## src/rtl/vga_pkg.sv

```systemverilog
// Shared constants for the VGA timing generator family: standard mode
// timings, counter widths and the layout of the delayed timing payload.
package vga_pkg;

    localparam int H_CNT_W     = 11;
    localparam int V_CNT_W     = 10;
    localparam int H_TOTAL_MAX = 2048;
    localparam int V_TOTAL_MAX = 1024;
    localparam int PIX_LAT_MAX = 4;

    typedef struct packed {
        int h_active;
        int h_fp;
        int h_sync;
        int h_bp;
        int v_active;
        int v_fp;
        int v_sync;
        int v_bp;
        bit hs_pol;
        bit vs_pol;
    } vga_mode_t;

    localparam vga_mode_t MODE_640X480_60  = '{640, 16, 96, 48, 480, 10, 2, 33, 1'b0, 1'b0};
    localparam vga_mode_t MODE_800X600_60  = '{800, 40, 128, 88, 600, 1, 4, 23, 1'b1, 1'b1};
    localparam vga_mode_t MODE_1024X768_60 = '{1024, 24, 136, 160, 768, 3, 6, 29, 1'b0, 1'b0};

    // Stage-0 timing payload carried through the pixel-latency delay line.
    // Field order from MSB: act, hs, vs, fs. All-zero is the idle value.
    typedef struct packed {
        logic act;
        logic hs;
        logic vs;
        logic fs;
    } timing_t;

    localparam int      TIMING_W    = $bits(timing_t);
    localparam timing_t TIMING_IDLE = '0;

endpackage

```

## src/rtl/vga_delay_line.sv

```systemverilog
// Enable-gated shift register used to align timing flags with the pixel
// source latency. DEPTH=0 degenerates to a plain wire.
module vga_delay_line #(
    parameter int             W       = 4,
    parameter int             DEPTH   = 1,
    parameter logic [W-1:0]   RST_VAL = '0
) (
    input  logic         clk,
    input  logic         rst_n,
    input  logic         en,
    input  logic [W-1:0] din,
    output logic [W-1:0] dout
);

    generate
        if (DEPTH == 0) begin : g_wire
            logic unused_ctrl;
            assign unused_ctrl = &{1'b0, clk, rst_n, en};
            assign dout = din;
        end else begin : g_shift
            logic [W-1:0] stage [DEPTH];

            // Shift one slot per enabled clock; reset loads the idle payload everywhere
            always_ff @(posedge clk or negedge rst_n) begin
                if (!rst_n) begin
                    for (int i = 0; i < DEPTH; i++) stage[i] <= RST_VAL;
                end else if (en) begin
                    stage[0] <= din;
                    for (int i = 1; i < DEPTH; i++) stage[i] <= stage[i-1];
                end
            end

            assign dout = stage[DEPTH-1];
        end
    endgenerate

endmodule

```

## src/rtl/vga_timing_gen.sv

```systemverilog
// Parametrised VGA timing generator and pixel output stage. Counters address
// an external pixel source; sync/de/frame flags are delayed by the source
// latency so everything reaches the pins on the same clock.
module vga_timing_gen
    import vga_pkg::*;
#(
    parameter int H_ACTIVE = MODE_1024X768_60.h_active,
    parameter int H_FP     = MODE_1024X768_60.h_fp,
    parameter int H_SYNC   = MODE_1024X768_60.h_sync,
    parameter int H_BP     = MODE_1024X768_60.h_bp,
    parameter int V_ACTIVE = MODE_1024X768_60.v_active,
    parameter int V_FP     = MODE_1024X768_60.v_fp,
    parameter int V_SYNC   = MODE_1024X768_60.v_sync,
    parameter int V_BP     = MODE_1024X768_60.v_bp,
    parameter bit HS_POL   = 1'b0,
    parameter bit VS_POL   = 1'b0,
    parameter int COLOR_W  = 3,
    parameter int PIX_LAT  = 1
) (
    input  logic               clk,
    input  logic               rst_n,
    input  logic               en,
    output logic [H_CNT_W-1:0] pix_x,
    output logic [V_CNT_W-1:0] pix_y,
    output logic               pix_req,
    input  logic [COLOR_W-1:0] r_in,
    input  logic [COLOR_W-1:0] g_in,
    input  logic [COLOR_W-1:0] b_in,
    output logic               hsync,
    output logic               vsync,
    output logic [COLOR_W-1:0] r,
    output logic [COLOR_W-1:0] g,
    output logic [COLOR_W-1:0] b,
    output logic               de,
    output logic               frame_start
);

    localparam int H_TOTAL = H_ACTIVE + H_FP + H_SYNC + H_BP;
    localparam int V_TOTAL = V_ACTIVE + V_FP + V_SYNC + V_BP;

    generate
        if (H_TOTAL > H_TOTAL_MAX) begin : g_h_check
            $error("vga_timing_gen: H_TOTAL %0d exceeds %0d", H_TOTAL, H_TOTAL_MAX);
        end
        if (V_TOTAL > V_TOTAL_MAX) begin : g_v_check
            $error("vga_timing_gen: V_TOTAL %0d exceeds %0d", V_TOTAL, V_TOTAL_MAX);
        end
        if (PIX_LAT < 0 || PIX_LAT > PIX_LAT_MAX) begin : g_lat_check
            $error("vga_timing_gen: PIX_LAT %0d outside 0..%0d", PIX_LAT, PIX_LAT_MAX);
        end
    endgenerate

    // Decode bounds carry one spare bit so a full 2048/1024 total cannot alias to 0.
    localparam logic [H_CNT_W-1:0] H_LAST    = H_CNT_W'(H_TOTAL - 1);
    localparam logic [V_CNT_W-1:0] V_LAST    = V_CNT_W'(V_TOTAL - 1);
    localparam logic [H_CNT_W:0]   H_ACT_END = (H_CNT_W+1)'(H_ACTIVE);
    localparam logic [H_CNT_W:0]   HS_START  = (H_CNT_W+1)'(H_ACTIVE + H_FP);
    localparam logic [H_CNT_W:0]   HS_END    = (H_CNT_W+1)'(H_ACTIVE + H_FP + H_SYNC);
    localparam logic [V_CNT_W:0]   V_ACT_END = (V_CNT_W+1)'(V_ACTIVE);
    localparam logic [V_CNT_W:0]   VS_START  = (V_CNT_W+1)'(V_ACTIVE + V_FP);
    localparam logic [V_CNT_W:0]   VS_END    = (V_CNT_W+1)'(V_ACTIVE + V_FP + V_SYNC);

    logic [H_CNT_W-1:0] h_cnt;
    logic [V_CNT_W-1:0] v_cnt;
    logic [H_CNT_W:0]   h_ext;
    logic [V_CNT_W:0]   v_ext;
    timing_t            t0;
    timing_t            t_d;

    assign h_ext = {1'b0, h_cnt};
    assign v_ext = {1'b0, v_cnt};

    // Raster counters: column every enabled clock, line on column wrap
    always_ff @(posedge clk or negedge rst_n) begin
        if (!rst_n) begin
            h_cnt <= '0;
            v_cnt <= '0;
        end else if (en) begin
            if (h_cnt == H_LAST) begin
                h_cnt <= '0;
                v_cnt <= (v_cnt == V_LAST) ? '0 : v_cnt + 1'b1;
            end else begin
                h_cnt <= h_cnt + 1'b1;
            end
        end
    end

    assign pix_x   = h_cnt;
    assign pix_y   = v_cnt;
    assign pix_req = (h_ext < H_ACT_END) && (v_ext < V_ACT_END);

    // Stage-0 timing flags decoded straight from the counters
    always_comb begin
        t0     = TIMING_IDLE;
        t0.act = pix_req;
        t0.hs  = (h_ext >= HS_START) && (h_ext < HS_END);
        t0.vs  = (v_ext >= VS_START) && (v_ext < VS_END);
        t0.fs  = (h_cnt == '0) && (v_cnt == '0);
    end

    vga_delay_line #(
        .W       (TIMING_W),
        .DEPTH   (PIX_LAT),
        .RST_VAL (TIMING_IDLE)
    ) u_delay (
        .clk   (clk),
        .rst_n (rst_n),
        .en    (en),
        .din   (t0),
        .dout  (t_d)
    );

    // Pin register: apply sync polarity and blank colour outside the active area
    always_ff @(posedge clk or negedge rst_n) begin
        if (!rst_n) begin
            hsync       <= ~HS_POL;
            vsync       <= ~VS_POL;
            de          <= 1'b0;
            frame_start <= 1'b0;
            r           <= '0;
            g           <= '0;
            b           <= '0;
        end else if (en) begin
            hsync       <= t_d.hs ^ ~HS_POL;
            vsync       <= t_d.vs ^ ~VS_POL;
            de          <= t_d.act;
            frame_start <= t_d.fs;
            r           <= t_d.act ? r_in : '0;
            g           <= t_d.act ? g_in : '0;
            b           <= t_d.act ? b_in : '0;
        end
    end

endmodule

```

## config.mk

```make
export PLATFORM = ihp-sg13g2
export DESIGN_NAME = vga_timing_gen
export DESIGN_NICKNAME = d
export VERILOG_FILES = /design/src/rtl/vga_pkg.sv /design/src/rtl/vga_delay_line.sv /design/src/rtl/vga_timing_gen.sv
export SDC_FILE = /design/constraint.sdc
export NUM_CORES = 1
export LEC_CHECK = 0
export ABC_AREA = 1
export BUFFER_PORTS_ARGS = -buffer_cell sg13g2_buf_2
export CAP_MARGIN = 30
export CORE_MARGIN = 24
export CORE_UTILIZATION = 53
export CTS_CLUSTER_DIAMETER = 80
export DETAILED_ROUTE_END_ITERATION = 16
export MAX_ROUTING_LAYER = Metal4
export PLACE_DENSITY = 0.78
export SYNTH_ARGS = -nofsm -noshare
export SYNTH_HDL_FRONTEND = slang
export SYNTH_SLANG_ARGS = --single-unit
```

## constraint.sdc

```tcl
create_clock -name clk -period 1.16 [get_ports clk]
set_input_delay 0.058 -clock clk [delete_from_list [all_inputs] [get_ports clk]]
set_output_delay 0.058 -clock clk [all_outputs]
set_load 0.02 [all_outputs]
```

## Word-level counts from Yosys, hierarchy flattened

Cells that the tools add are included.

| operators by class | value |
|---|---|
| bitwise gates (word level) | 2 |
| reduce and logical (&&, ||, !) cells | 7 |
| muxes and demuxes | 5 |
| equal/unequal tests | 2 |
| order comparisons | 6 |
| $add $sub $neg | 2 |

Operators with widths:

| cell | number |
|---|---|
| $lt A11 B11 Y1 const B | 2 |
| $lt A10 B10 Y1 const B | 2 |
| $add A11 B1 Y11 const B | 1 |
| $eq A11 B11 Y1 const B | 1 |
| $ge A11 B11 Y1 const B | 1 |
| $logic_not A11 Y1 | 1 |
| $mux W11 | 1 |
| $add A10 B1 Y10 const B | 1 |
| $eq A10 B10 Y1 const B | 1 |
| $ge A10 B10 Y1 const B | 1 |
| $logic_not A10 Y1 | 1 |
| $mux W10 | 1 |
| $mux W3 | 3 |
| $logic_and A1 B1 Y1 | 4 |
| $not A1 Y1 | 2 |
| $reduce_and A2 Y1 | 1 |

| storage, ports and cells | value |
|---|---|
| input bits | 12 |
| logic and storage cells | 34 |
| output and inout port bits | 35 |
| register bits after elaboration | 38 |

## Logic depth before layout (Yosys ltp)

Gate-level depths: netlist of run 1.

| depth | value |
|---|---|
| word-level depth | 2 |
| mapped depth | 8 |
| gate-level depth less buffers | 8 |

## Hierarchy

Synthesis of run 1 repeated with hierarchy kept, for this count alone.

| second synthesis, totals | value |
|---|---|
| cells, all modules | 197 |
| area, all modules | 3,260.5 µm² |

By module, submodules not included:

| module | seq. area each (µm²) | cells each | area an instance (µm²) | instances |
|---|---|---|---|---|
| vga_timing_gen | 1,665.6 | 180 | 2,937.5 | 1 |
| vga_delay_line | 196.0 | 17 | 323.0 | 1 |

## Least setup slack after synthesis of run 1

No wires, ideal clock.

| timing path | value |
|---|---|
| path type | register to register |
| start point | register h_cnt[0] (netlist: pix_x[0]) |
| end point | register v_cnt[4] (netlist: pix_y[4]) |
| cell stages (with the launch flop) | 7 |
| required time | 1.033 ns |
| arrival | 1.015 ns |
| period minus slack after synthesis | 1.142 ns |
| slack | 0.018 ns |
| path buffers | 0 |
| setup time | 0.127 ns |
| cell sequence | dfrbpq_1 > nand2_1 > nor3_2 > nand3_1 > nor2_2 > nand2_1 > xnor2_1 |

| between the ends | value |
|---|---|
| longest elaborated chain between the ends | 2 |

RTL lines:

| what | RTL line | RTL |
|---|---|---|
| start, declared | vga_timing_gen.sv:63 | `logic [H_CNT_W-1:0] h_cnt;` |
| start signal, assigned | vga_timing_gen.sv:83 | `h_cnt <= h_cnt + 1'b1;` |
| $eq A11 B11 Y1 | vga_timing_gen.sv:79 | `if (h_cnt == H_LAST) begin` |
| $reduce_and A2 Y1 (no line) | -- |  |
| end signal, assigned | vga_timing_gen.sv:81 | `v_cnt <= (v_cnt == V_LAST) ? '0 : v_cnt + 1'b1;` |
| end, declared | vga_timing_gen.sv:64 | `logic [V_CNT_W-1:0] v_cnt;` |

No other way between the ends.
A chain may end at the register's enable or synchronous reset.

## Final worst setup path of run 1

| timing path | value |
|---|---|
| start point | register h_cnt[1] (netlist: pix_x[1]) |
| end point | register v_cnt[3] (netlist: pix_y[3]) |

The elaborated chain is that of the path after synthesis.

==> flow_summary_export.csv, run 1 <==
group,metric,value,unit
sta,drv_fanout,0,
logic_synthesis,yosys.area.top_type,"sg13g2_dfrbpq_1",
die,die_x,126,um
power,static-leakage-power,140,nW
die,initial_utilization,55.1,%
global_route,grt_pass1_wl,10200,um
layout,fin_area,4090,um2
routing,routed-via-count,1579,
setup_path,setup.worst_path.start_class,"flop",
logic_synthesis,netlist_instances,203,
layout,layoutNonFillerInstCount,289,
sta,final-setup-viol-count,0,
die,die_height,126,um
cts,worst_skew_pair.late_latency,0.23,ns
setup_path,worst_ep_arrival_time,1.18,ns
die,placement_rows,20,
logic_synthesis,synth_cell_types,26,
sta,final.setup.worst_slack,0.0873,ns
cts,cts_buffers,9,
sta,final_min_period_over_clock_period,92.5,%
global_route,antenna_violations_before_repair,0,
die,floorplan.tapcells,0,
cts,tritoncts,"done",
logic_synthesis,synth_nets,215,
logic_synthesis,synth_top_area_share,57.1,%
run_status,outcome,"finished clean",
cts,clock_tree.htree_level_count,3,
placement,pre_cts_slack,0.0430,ns
routing,post-route-drc-count,0,
logic_synthesis,ys_seq_elements,38,
routing,postRouteWirelength,6550,um
routing,routed_via_count_divided_by_cell_count,5.46,
logic_synthesis,yosys-top-cells-area,"sg13g2_dfrbpq_1 (57%), sg13g2_nand2_1 (7.6%), sg13g2_inv_1 (5.2%)",
logic_synthesis,synth_xor_xnor_area_share,4.01,%
logic_synthesis,synthesis.area,3260,um2
logic_synthesis,mean_instance_size_in_the_synthesized_netlist,16.1,um2
sta,setup_tns,0,ns
cts,cts_sinks,38,
routing,avgRoutedWirePerCell,22.7,um
cts,clock-root-buffer,"sg13g2_buf_4",
job,max_cap_violations,0,
global_route,grt_start_max_net_pins,9,
layout,drive_above_1_share,23.9,%
global_route,number_of_global_route_vias_before_repair,1667,
sta,max_slew_margin,89.7,%
cts,clk_path_buf_depth,2,
logic_synthesis,seq_area_frac_synth,57.1,%
sta,timing.final.crit_period,1.07,ns
placement,routabilityCongestion,0.654,
die,die_area,16000,um2
routing,detailedRoute.firstPassIterationCount,4,
sta,achievable-frequency,0.932,GHz
sta,final-hold-violation-count,0,
logic_synthesis,synth-compound-area-share,8.79,%
sta,report.final.slew_viol_count,0,
power,power.ir.vdd_worst,4.09,mV
layout,relative_area_change_from_synthesis_to_final_layout,25.4,%
layout,layout.cells.most_common,"sg13g2_buf_2",
setup_path,timing_worst_setup_path_type,"reg -> reg",
layout,final_util,69.1,%
power,cellPowerDensity,770,nW/um2
layout,mostFrequentLayoutCells,"sg13g2_buf_2 (51), sg13g2_dfrbpq_1 (38), sg13g2_inv_1 (33)",
global_route,gr-total-overflow,0,
sta,tightest_slew,0.258,ns
die,fp.coreArea,5910,um2
placement,dp_cells,272,
routing,drt-initial-drc-count,59,
placement,detailedPlacementHpwl,5230,um
logic_synthesis,main_combinational_cell_family_by_area_after_synthesis,"simple AND/OR/NAND/NOR gates",
logic_synthesis,synthesis.yosys.warnings,1,
sta,timing.clock.skew,0.00591,ns
placement,io_buffers,46,
setup_path,critical_path.max_fanout,6,
layout,insertedDiodeCount,0,
layout,layout.nets,301,
setup_path,timing.critical_path.to_type,"flop",
logic_synthesis,muxShareOfSynthArea,0.556,%
cts,clk_pin_slew_worst_paths,0.04,ns
placement,placedInstanceArea,3830,um2
routing,detail-route-antenna-nets,0,
die,num_io_pins,47,
worst_hold_path,worst_hold_path_type,"in -> reg",
logic_synthesis,simple_gate_fraction_of_synth_area,22.6,%
setup_path,cp_data_required_time,1.27,ns
global_route,globalRouteTotalUtil,8.06,%
## per-stage QoR
step	power, mW	hold WS [ns]
after floorplan	2.32	0.155
after global placement	2.57	0.235
after detailed placement	2.58	0.239
after CTS	3.16	0.00693
after global routing	3.28	0.00373
final	3.15	0.0106
## worst paths after layout
path | startpoint | endpoint | slack [ns] | depth (start not counted)
worst max-delay path | pix_x[1] | pix_y[3] | 0.09 | 7
worst min-delay path | g_in[2] | g[2] | 0.01 | 3
worst max register to register | pix_x[1] | pix_y[3] | 0.09 | 7
worst min register to register | g[2] | g[2] | 0.29 | 2
max in group asynchronous | rst_n | pix_y[1] | 0.75 | 3
min in group asynchronous | rst_n | pix_x[7] | 0.06 | 1
## report_power, final
part	internal, mW	switching [mW]
Sequential	1.95	0.0703
Clock	0.289	0.292
Combinational	0.211	0.333
Total	2.45	0.696
## critical path: stages (launching register included)
cell             delay (ns)
sg13g2_dfrbpq_1        0.22
sg13g2_nand2_2         0.09
sg13g2_nor3_2          0.11
sg13g2_nand3_1         0.17
sg13g2_nor2_2          0.08
sg13g2_buf_2           0.13
sg13g2_nand2_2         0.07
sg13g2_xnor2_1         0.09
## synthesized netlist by cell type, drive strengths merged
| library cell | number |
|---|---|
| nand3 | 9 |
| a22oi | 1 |
| buf | 3 |
| o21ai | 16 |
| nor2 | 21 |
| a21o | 1 |
| xor2 | 3 |
| nand4 | 3 |
| nor4 | 3 |
| mux2 | 1 |
| nor2b | 2 |
| a21oi | 13 |
| xnor2 | 6 |
| nor3 | 9 |
| nand2 | 35 |
| nand3b | 2 |
| and2 | 1 |
| dfrbpq | 38 |
| nand2b | 3 |
| inv | 32 |
| or2 | 1 |
## logic make-up (layout without fill, tap and decap cells)
| family | Yosys count | count (layout) |
|---|---|---|
| AND/OR/NAND/NOR | 89 | 89 |
| flip-flops | 38 | 38 |
| buffers and inverters | 35 | 121 |
| AO/OA/AOI/OAI | 31 | 31 |
| XOR/XNOR | 9 | 9 |
| multiplexers | 1 | 1 |
## layer usage
metal,vias up,routed length [um],track usage (%)
Metal3,17,3040,9.33
Metal2,707,3470,14.5
Metal5,-,0,-
Metal1,855,-,-
Metal4,0,38,0
## final cells by class
class	count	area [um2]
clock inverter	2	10.9
sequential	38	1860
timing repair buffer	78	702
inverter	32	187
multi-input combinational	130	1200
clock buffer	9	131
fill	283	1830
## flip-flops by register name (all words and copies together) (netlist names)
signal,cells
pix_x,11
pix_y,10
u_delay.dout,4
b,3
g,3
r,3
de,1
frame_start,1
hsync,1
vsync,1
## repair_timing
action / in CTS / in global routing
endpoints found under the hold margin: 2 / 2
resized for setup: 0 / 6
setup buffers: 0 / 2
setup endpoints to repair: 0 / 12
hold buffers: 2 / 2
Power figures use the tool's default switching activity.
==> inputs of run 2 (changes only) <==
--- a/config.mk
+++ b/config.mk
@@ -12,6 +12,7 @@
 export CORE_UTILIZATION = 53
 export CTS_CLUSTER_DIAMETER = 80
 export DETAILED_ROUTE_END_ITERATION = 16
+export HOLD_SLACK_MARGIN = 0.06
 export MAX_ROUTING_LAYER = Metal4
 export PLACE_DENSITY = 0.78
 export SYNTH_ARGS = -nofsm -noshare
==> flow_summary_export.csv, run 2 (synthesized netlist as in run 1, its figures left out) <==
group,metric,value,unit
global_route,grt_pass1_wl,10400,um
setup_path,critical_path.reg2reg.startpoint,"pix_x[1]",
routing,post-route-drc-count,0,
layout,layout.cells.most_common,"sg13g2_buf_2",
die,placement_rows,20,
die,die_height,126,um
routing,avgRoutedWirePerCell,22.6,um
worst_hold_path,hold_end,"u_delay.dout[2]",
sta,final-setup-viol-count,0,
routing,detail-route-antenna-nets,0,
power,static-leakage-power,136,nW
global_route,antenna_violations_before_repair,0,
setup_path,r2r-end,"pix_y[3]",
cts,cts_sinks,38,
layout,largest_register_ff_count,11,
power,internal_power_consumption,2.46,mW
die,die_x,126,um
job,max_cap_violations,0,
cts,clock_tree.htree_level_count,3,
die,die_area,16000,um2
setup_path,worst_ep_arrival_time,1.18,ns
sta,setup_tns,0,ns
sta,timing.clock.skew,0.00580,ns
routing,drt-initial-drc-count,59,
setup_path,rrSetupSlack,0.09,ns
sta,tightest_slew,0.258,ns
layout,mostFrequentLayoutCells,"sg13g2_buf_2 (51), sg13g2_dfrbpq_1 (38), sg13g2_inv_1 (33)",
placement,placedInstanceArea,3830,um2
power,cellPowerDensity,755,nW/um2
cts,clk_pin_slew_worst_paths,0.04,ns
die,num_io_pins,47,
global_route,globalRouteTotalUtil,8.23,%
routing,detailedRoute.firstPassIterationCount,4,
setup_path,setup.worst_path.start_class,"flop",
worst_hold_path,worst_hold_path_type,"in -> reg",
sta,final_min_period_over_clock_period,92.4,%
power,power_frac_clock,18.4,%
layout,layout.nets,307,
cts,clock-root-buffer,"sg13g2_buf_4",
die,fp.coreArea,5910,um2
power,pwr-share-seq,63.9,%
sta,final-hold-violation-count,0,
setup_path,timing_worst_setup_path_type,"reg -> reg",
sta,report.final.slew_viol_count,0,
setup_path,critical_path.max_fanout,6,
power,design_power_total,3.16,mW
layout,drive_above_1_share,23.4,%
setup_path,startpoint,"pix_x[1]",
global_route,gr-total-overflow,0,
placement,detailedPlacementHpwl,5230,um
global_route,number_of_global_route_vias_before_repair,1709,
sta,timing.final.crit_period,1.07,ns
sta,achievable-frequency,0.933,GHz
setup_path,cp_data_required_time,1.27,ns
worst_hold_path,hp-start,"en",
run_status,outcome,"finished clean",
routing,postRouteWirelength,6680,um
routing,routed_via_count_divided_by_cell_count,5.46,
power,total_switching_power,699,uW
cts,worst_skew_pair.late_latency,0.23,ns
power,power.ir.vdd_worst,4.10,mV
placement,routabilityCongestion,0.654,
cts,clk_path_buf_depth,2,
placement,io_buffers,46,
power,comb_power_share,17.7,%
power,power.share.switching,22.1,%
cts,tritoncts,"done",
routing,routed-via-count,1612,
layout,fin_area,4190,um2
global_route,grt_start_max_net_pins,9,
die,floorplan.tapcells,0,
worst_hold_path,holdPathStages,2,
layout,relative_area_change_from_synthesis_to_final_layout,28.4,%
cts,cts_buffers,9,
sta,max_slew_margin,89.7,%
layout,insertedDiodeCount,0,
sta,drv_fanout,0,
setup_path,timing.critical_path.to_type,"flop",
die,initial_utilization,55.1,%
setup_path,rr_worst_depth,7,
[run 2: cell count changes in the layout (fill, tap and decap cells not counted), sizes merged]
cell and change:
dlygate4sd3 +6
[run 2: timing repair]
action                                  CTS  global route
hold buffers                             10             0
setup buffers                             0             2
resized for setup                         0             6
endpoints found under the setup margin    0            12
hold endpoints to repair                 11             0
[run 2: how the worst max path moves through the flow]
stage / end
2_1_floorplan: pix_y[4]
3_3_place_gp: pix_y[9]
3_5_place_dp: pix_y[9]
4_1_cts: pix_y[9]
5_1_grt: pix_y[4]
6_report: pix_y[3]
[run 2: worst max-delay path, stage by stage, from the launching register on]
cell	delay, ns
sg13g2_dfrbpq_1	0.22
sg13g2_nand2_2	0.09
sg13g2_nor3_2	0.11
sg13g2_nand3_1	0.16
sg13g2_nor2_2	0.08
sg13g2_buf_2	0.13
sg13g2_nand2_2	0.07
sg13g2_xnor2_1	0.09
[run 2: through the flow]
stage          setup slack [ns]  hold WS, ns  instances  util [%]
3_3_place_gp              0.118        0.235        272      64.8
6_report                 0.0881       0.0796        295      70.8
5_1_grt                -0.00555       0.0643        295      70.8
2_1_floorplan            0.0181        0.155        203         -
3_5_place_dp             0.0430        0.239        272      64.8
4_1_cts                  0.0355       0.0711        293      69.9
[run 2: power groups by stage]
| stage | registers (mW) | clock network [mW] | logic, mW |
|---|---|---|---|
| after floorplan | 2.15 | 0 | 0.169 |
| after global placement | 2.03 | 0 | 0.543 |
| after detailed placement | 2.03 | 0 | 0.543 |
| after CTS | 2.02 | 0.592 | 0.567 |
| after global routing | 2.04 | 0.643 | 0.617 |
| final | 2.02 | 0.581 | 0.558 |
[run 2: layout make-up]
class	count	area [um2]
flip-flops and latches	38	1860
inverters	32	187
clock buffers	9	131
clock inverters	2	10.9
repair buffers	84	800
multi-input cells	130	1200
fillers	273	1730
[run 2: layer usage]
metal | share of wire [%] | vias up | track usage (%) | routed length (um)
Metal5 | 0 | - | - | 0
Metal4 | 0.58 | 0 | 0 | 39
Metal3 | 46 | 17 | 9.53 | 3070
Metal2 | 53 | 726 | 14.8 | 3570
Metal1 | - | 869 | - | -
==> inputs of run 3 (changes only) <==
--- a/config.mk
+++ b/config.mk
@@ -8,8 +8,10 @@
 export ABC_AREA = 1
 export BUFFER_PORTS_ARGS = -buffer_cell sg13g2_buf_2
 export CAP_MARGIN = 30
+export CELL_PAD_IN_SITES_DETAIL_PLACEMENT = 1
+export CELL_PAD_IN_SITES_GLOBAL_PLACEMENT = 1
 export CORE_MARGIN = 24
-export CORE_UTILIZATION = 53
+export CORE_UTILIZATION = 42
 export CTS_CLUSTER_DIAMETER = 80
 export DETAILED_ROUTE_END_ITERATION = 16
 export HOLD_SLACK_MARGIN = 0.06
==> constraint.sdc (replaced) <==
create_clock -name clk -period 1.16 [get_ports clk]
set_input_delay 0.174 -clock clk [delete_from_list [all_inputs] [get_ports clk]]
set_output_delay 0.174 -clock clk [all_outputs]
set_load 0.02 [all_outputs]
==> flow_summary_export.csv, run 3 (synthesized netlist as in run 1, its figures left out) <==
group,metric,value,unit
setup_path,cpMaxStageDelayCell,"sg13g2_dfrbpq_2",
power,design_power_total,3.15,mW
cts,post_cts_hold_buffer_count,0,
job,max_cap_violations,0,
layout,layout.cells.most_common,"sg13g2_buf_2",
power,static-leakage-power,193,nW
power,power.share.switching,22.2,%
cts,clock-root-buffer,"sg13g2_buf_4",
power,pwr-share-seq,64.3,%
die,die_height,136,um
layout,layoutNonFillerInstCount,288,
setup_path,setup.worst_path.start_class,"flop",
cts,clk_path_buf_depth,2,
worst_hold_path,holdPathStages,3,
sta,final-hold-violation-count,0,
routing,drt-initial-drc-count,62,
placement,dp_cells,272,
sta,timing.clock.skew,0.00616,ns
routing,detail-route-antenna-nets,0,
setup_path,path_common_cell,"sg13g2_nand2_1",
setup_path,critical_path.reg2reg.startpoint,"pix_x[1]",
setup_path,cp_data_required_time,1.27,ns
layout,relative_area_change_from_synthesis_to_final_layout,24.7,%
worst_hold_path,worst_hold_path_type,"in -> reg",
sta,timing.final.crit_period,1.05,ns
placement,pre_cts_slack,0.00528,ns
power,total_switching_power,699,uW
layout,largest_register_ff_count,11,
layout,insertedDiodeCount,0,
die,die_area,18500,um2
worst_hold_path,hold_end,"r[1]",
sta,achievable-frequency,0.953,GHz
power,internal_power_consumption,2.45,mW
die,initial_utilization,44.6,%
placement,placedInstanceArea,3830,um2
routing,routed_via_count_divided_by_cell_count,5.35,
layout,mostFrequentLayoutCells,"sg13g2_buf_2 (50), sg13g2_dfrbpq_1 (36), sg13g2_inv_1 (33)",
cts,cts_sinks,38,
setup_path,timing_worst_setup_path_type,"reg -> reg",
setup_path,timing.critical_path.to_type,"flop",
run_status,outcome,"finished clean",
setup_path,rr_worst_depth,8,
cts,clock_tree.htree_level_count,3,
die,die_x,136,um
sta,final.setup.worst_slack,0.110,ns
layout,drive_above_1_share,25.7,%
setup_path,worst_ep_arrival_time,1.16,ns
cts,tritoncts,"done",
setup_path,crit_path_cell_trace,"nand2_2 -> nor3_2 -> nand3_1 -> nor2_2 -> buf_4 -> nand2_1 -> nand2_1 -> nand2_1",
global_route,gr-total-overflow,0,
layout,final_util,55.6,%
routing,routed-via-count,1541,
cts,cts_buffers,9,
sta,tightest_slew,0.242,ns
power,cellPowerDensity,776,nW/um2
power,power.ir.vdd_worst,6.32,mV
power,power_frac_clock,18.5,%
die,floorplan.tapcells,0,
setup_path,rrSetupSlack,0.11,ns
layout,layout.nets,300,
global_route,antenna_violations_before_repair,0,
power,comb_power_share,17.2,%
cts,worst_skew_pair.late_latency,0.23,ns
setup_path,slowest_delay,0.21,ns
routing,detailedRoute.firstPassIterationCount,4,
placement,detailedPlacementHpwl,5670,um
global_route,globalRouteTotalUtil,7.87,%
global_route,grt_start_max_net_pins,9,
layout,fillerInstances,524,
cts,clk_pin_slew_worst_paths,0.04,ns
sta,hold_slack,0.116,ns
sta,final_min_period_over_clock_period,90.5,%
sta,report.final.slew_viol_count,0,
layout,fin_area,4060,um2
worst_hold_path,hp-start,"r_in[1]",
global_route,grt_pass1_wl,11500,um
placement,io_buffers,46,
placement,routabilityCongestion,0.607,
global_route,number_of_global_route_vias_before_repair,1787,
sta,drv_fanout,0,
setup_path,r2r-end,"pix_y[9]",
sta,final-setup-viol-count,0,
routing,postRouteWirelength,7140,um
sta,max_slew_margin,90.3,%
die,placement_rows,22,
routing,avgRoutedWirePerCell,24.8,um
sta,setup_tns,0,ns
setup_path,critical_path.max_fanout,6,
die,num_io_pins,47,
die,fp.coreArea,7300,um2
routing,post-route-drc-count,0,
run 3: changes by cell type in the layout (fill, tap and decap cells not counted):
| cell | change |
|---|---|
| sg13g2_buf_1 | +4 |
| sg13g2_buf_2 | -1 |
| sg13g2_dfrbpq_1 | -2 |
| sg13g2_dfrbpq_2 | +2 |
| sg13g2_dlygate4sd3_1 | -10 |
| sg13g2_nand2_1 | -1 |
| sg13g2_nand2_2 | +1 |
| sg13g2_nor2_1 | -2 |
| sg13g2_nor2_2 | +2 |
| sg13g2_nor3_1 | -1 |
| sg13g2_nor3_2 | +1 |
run 3: what timing repair did:
action | in CTS | in global routing
pin swaps | 1 | 4
setup buffers | 3 | 2
gates resized for setup | 0 | 13
setup endpoints to repair | 1 | 13
run 3: layout make-up:
class	count	area [um2]	area share [%]
clock buffer	9	131	3.21
sequential	38	1870	45.9
clock inverter	2	10.9	0.268
timing repair buffer	77	657	16.2
inverter	32	187	4.60
multi-input combinational	130	1210	29.9
run 3: worst max-delay path: cells and delay by family, from the launching register on:
kind	cells	cell delay (ns)
flops	1	0.21
simple gates	7	0.61
buf+inv	1	0.12
run 3: worst max-delay path by stage:
stage | start | end | slack [ns] | depth (start not counted)
floorplan | pix_x[0] | pix_y[4] | 0.02 | 6
detailed placement | pix_x[6] | pix_y[6] | 0.005 | 6
global placement | pix_x[6] | pix_y[6] | 0.02 | 6
finish | pix_x[1] | pix_y[9] | 0.11 | 8
global route | pix_y[6] | pix_y[9] | -0.0008 | 9
CTS | pix_x[1] | pix_y[9] | 0.03 | 8
run 3: power by group through the flow:
stage | combinational (mW) | clock, mW | sequential (mW)
detailed placement | 0.554 | 0 | 2.04
floorplan | 0.169 | 0 | 2.15
global placement | 0.545 | 0 | 2.04
finish | 0.542 | 0.582 | 2.03
CTS | 0.553 | 0.600 | 2.02
global route | 0.616 | 0.653 | 2.05
run 3: routing by layer:
layer | global-route usage [%] | vias up | wire [um]
Metal5 | - | - | 0
Metal4 | 0 | 0 | 29
Metal3 | 9.26 | 4 | 3330
Metal2 | 14.0 | 686 | 3780
Metal1 | - | 851 | -
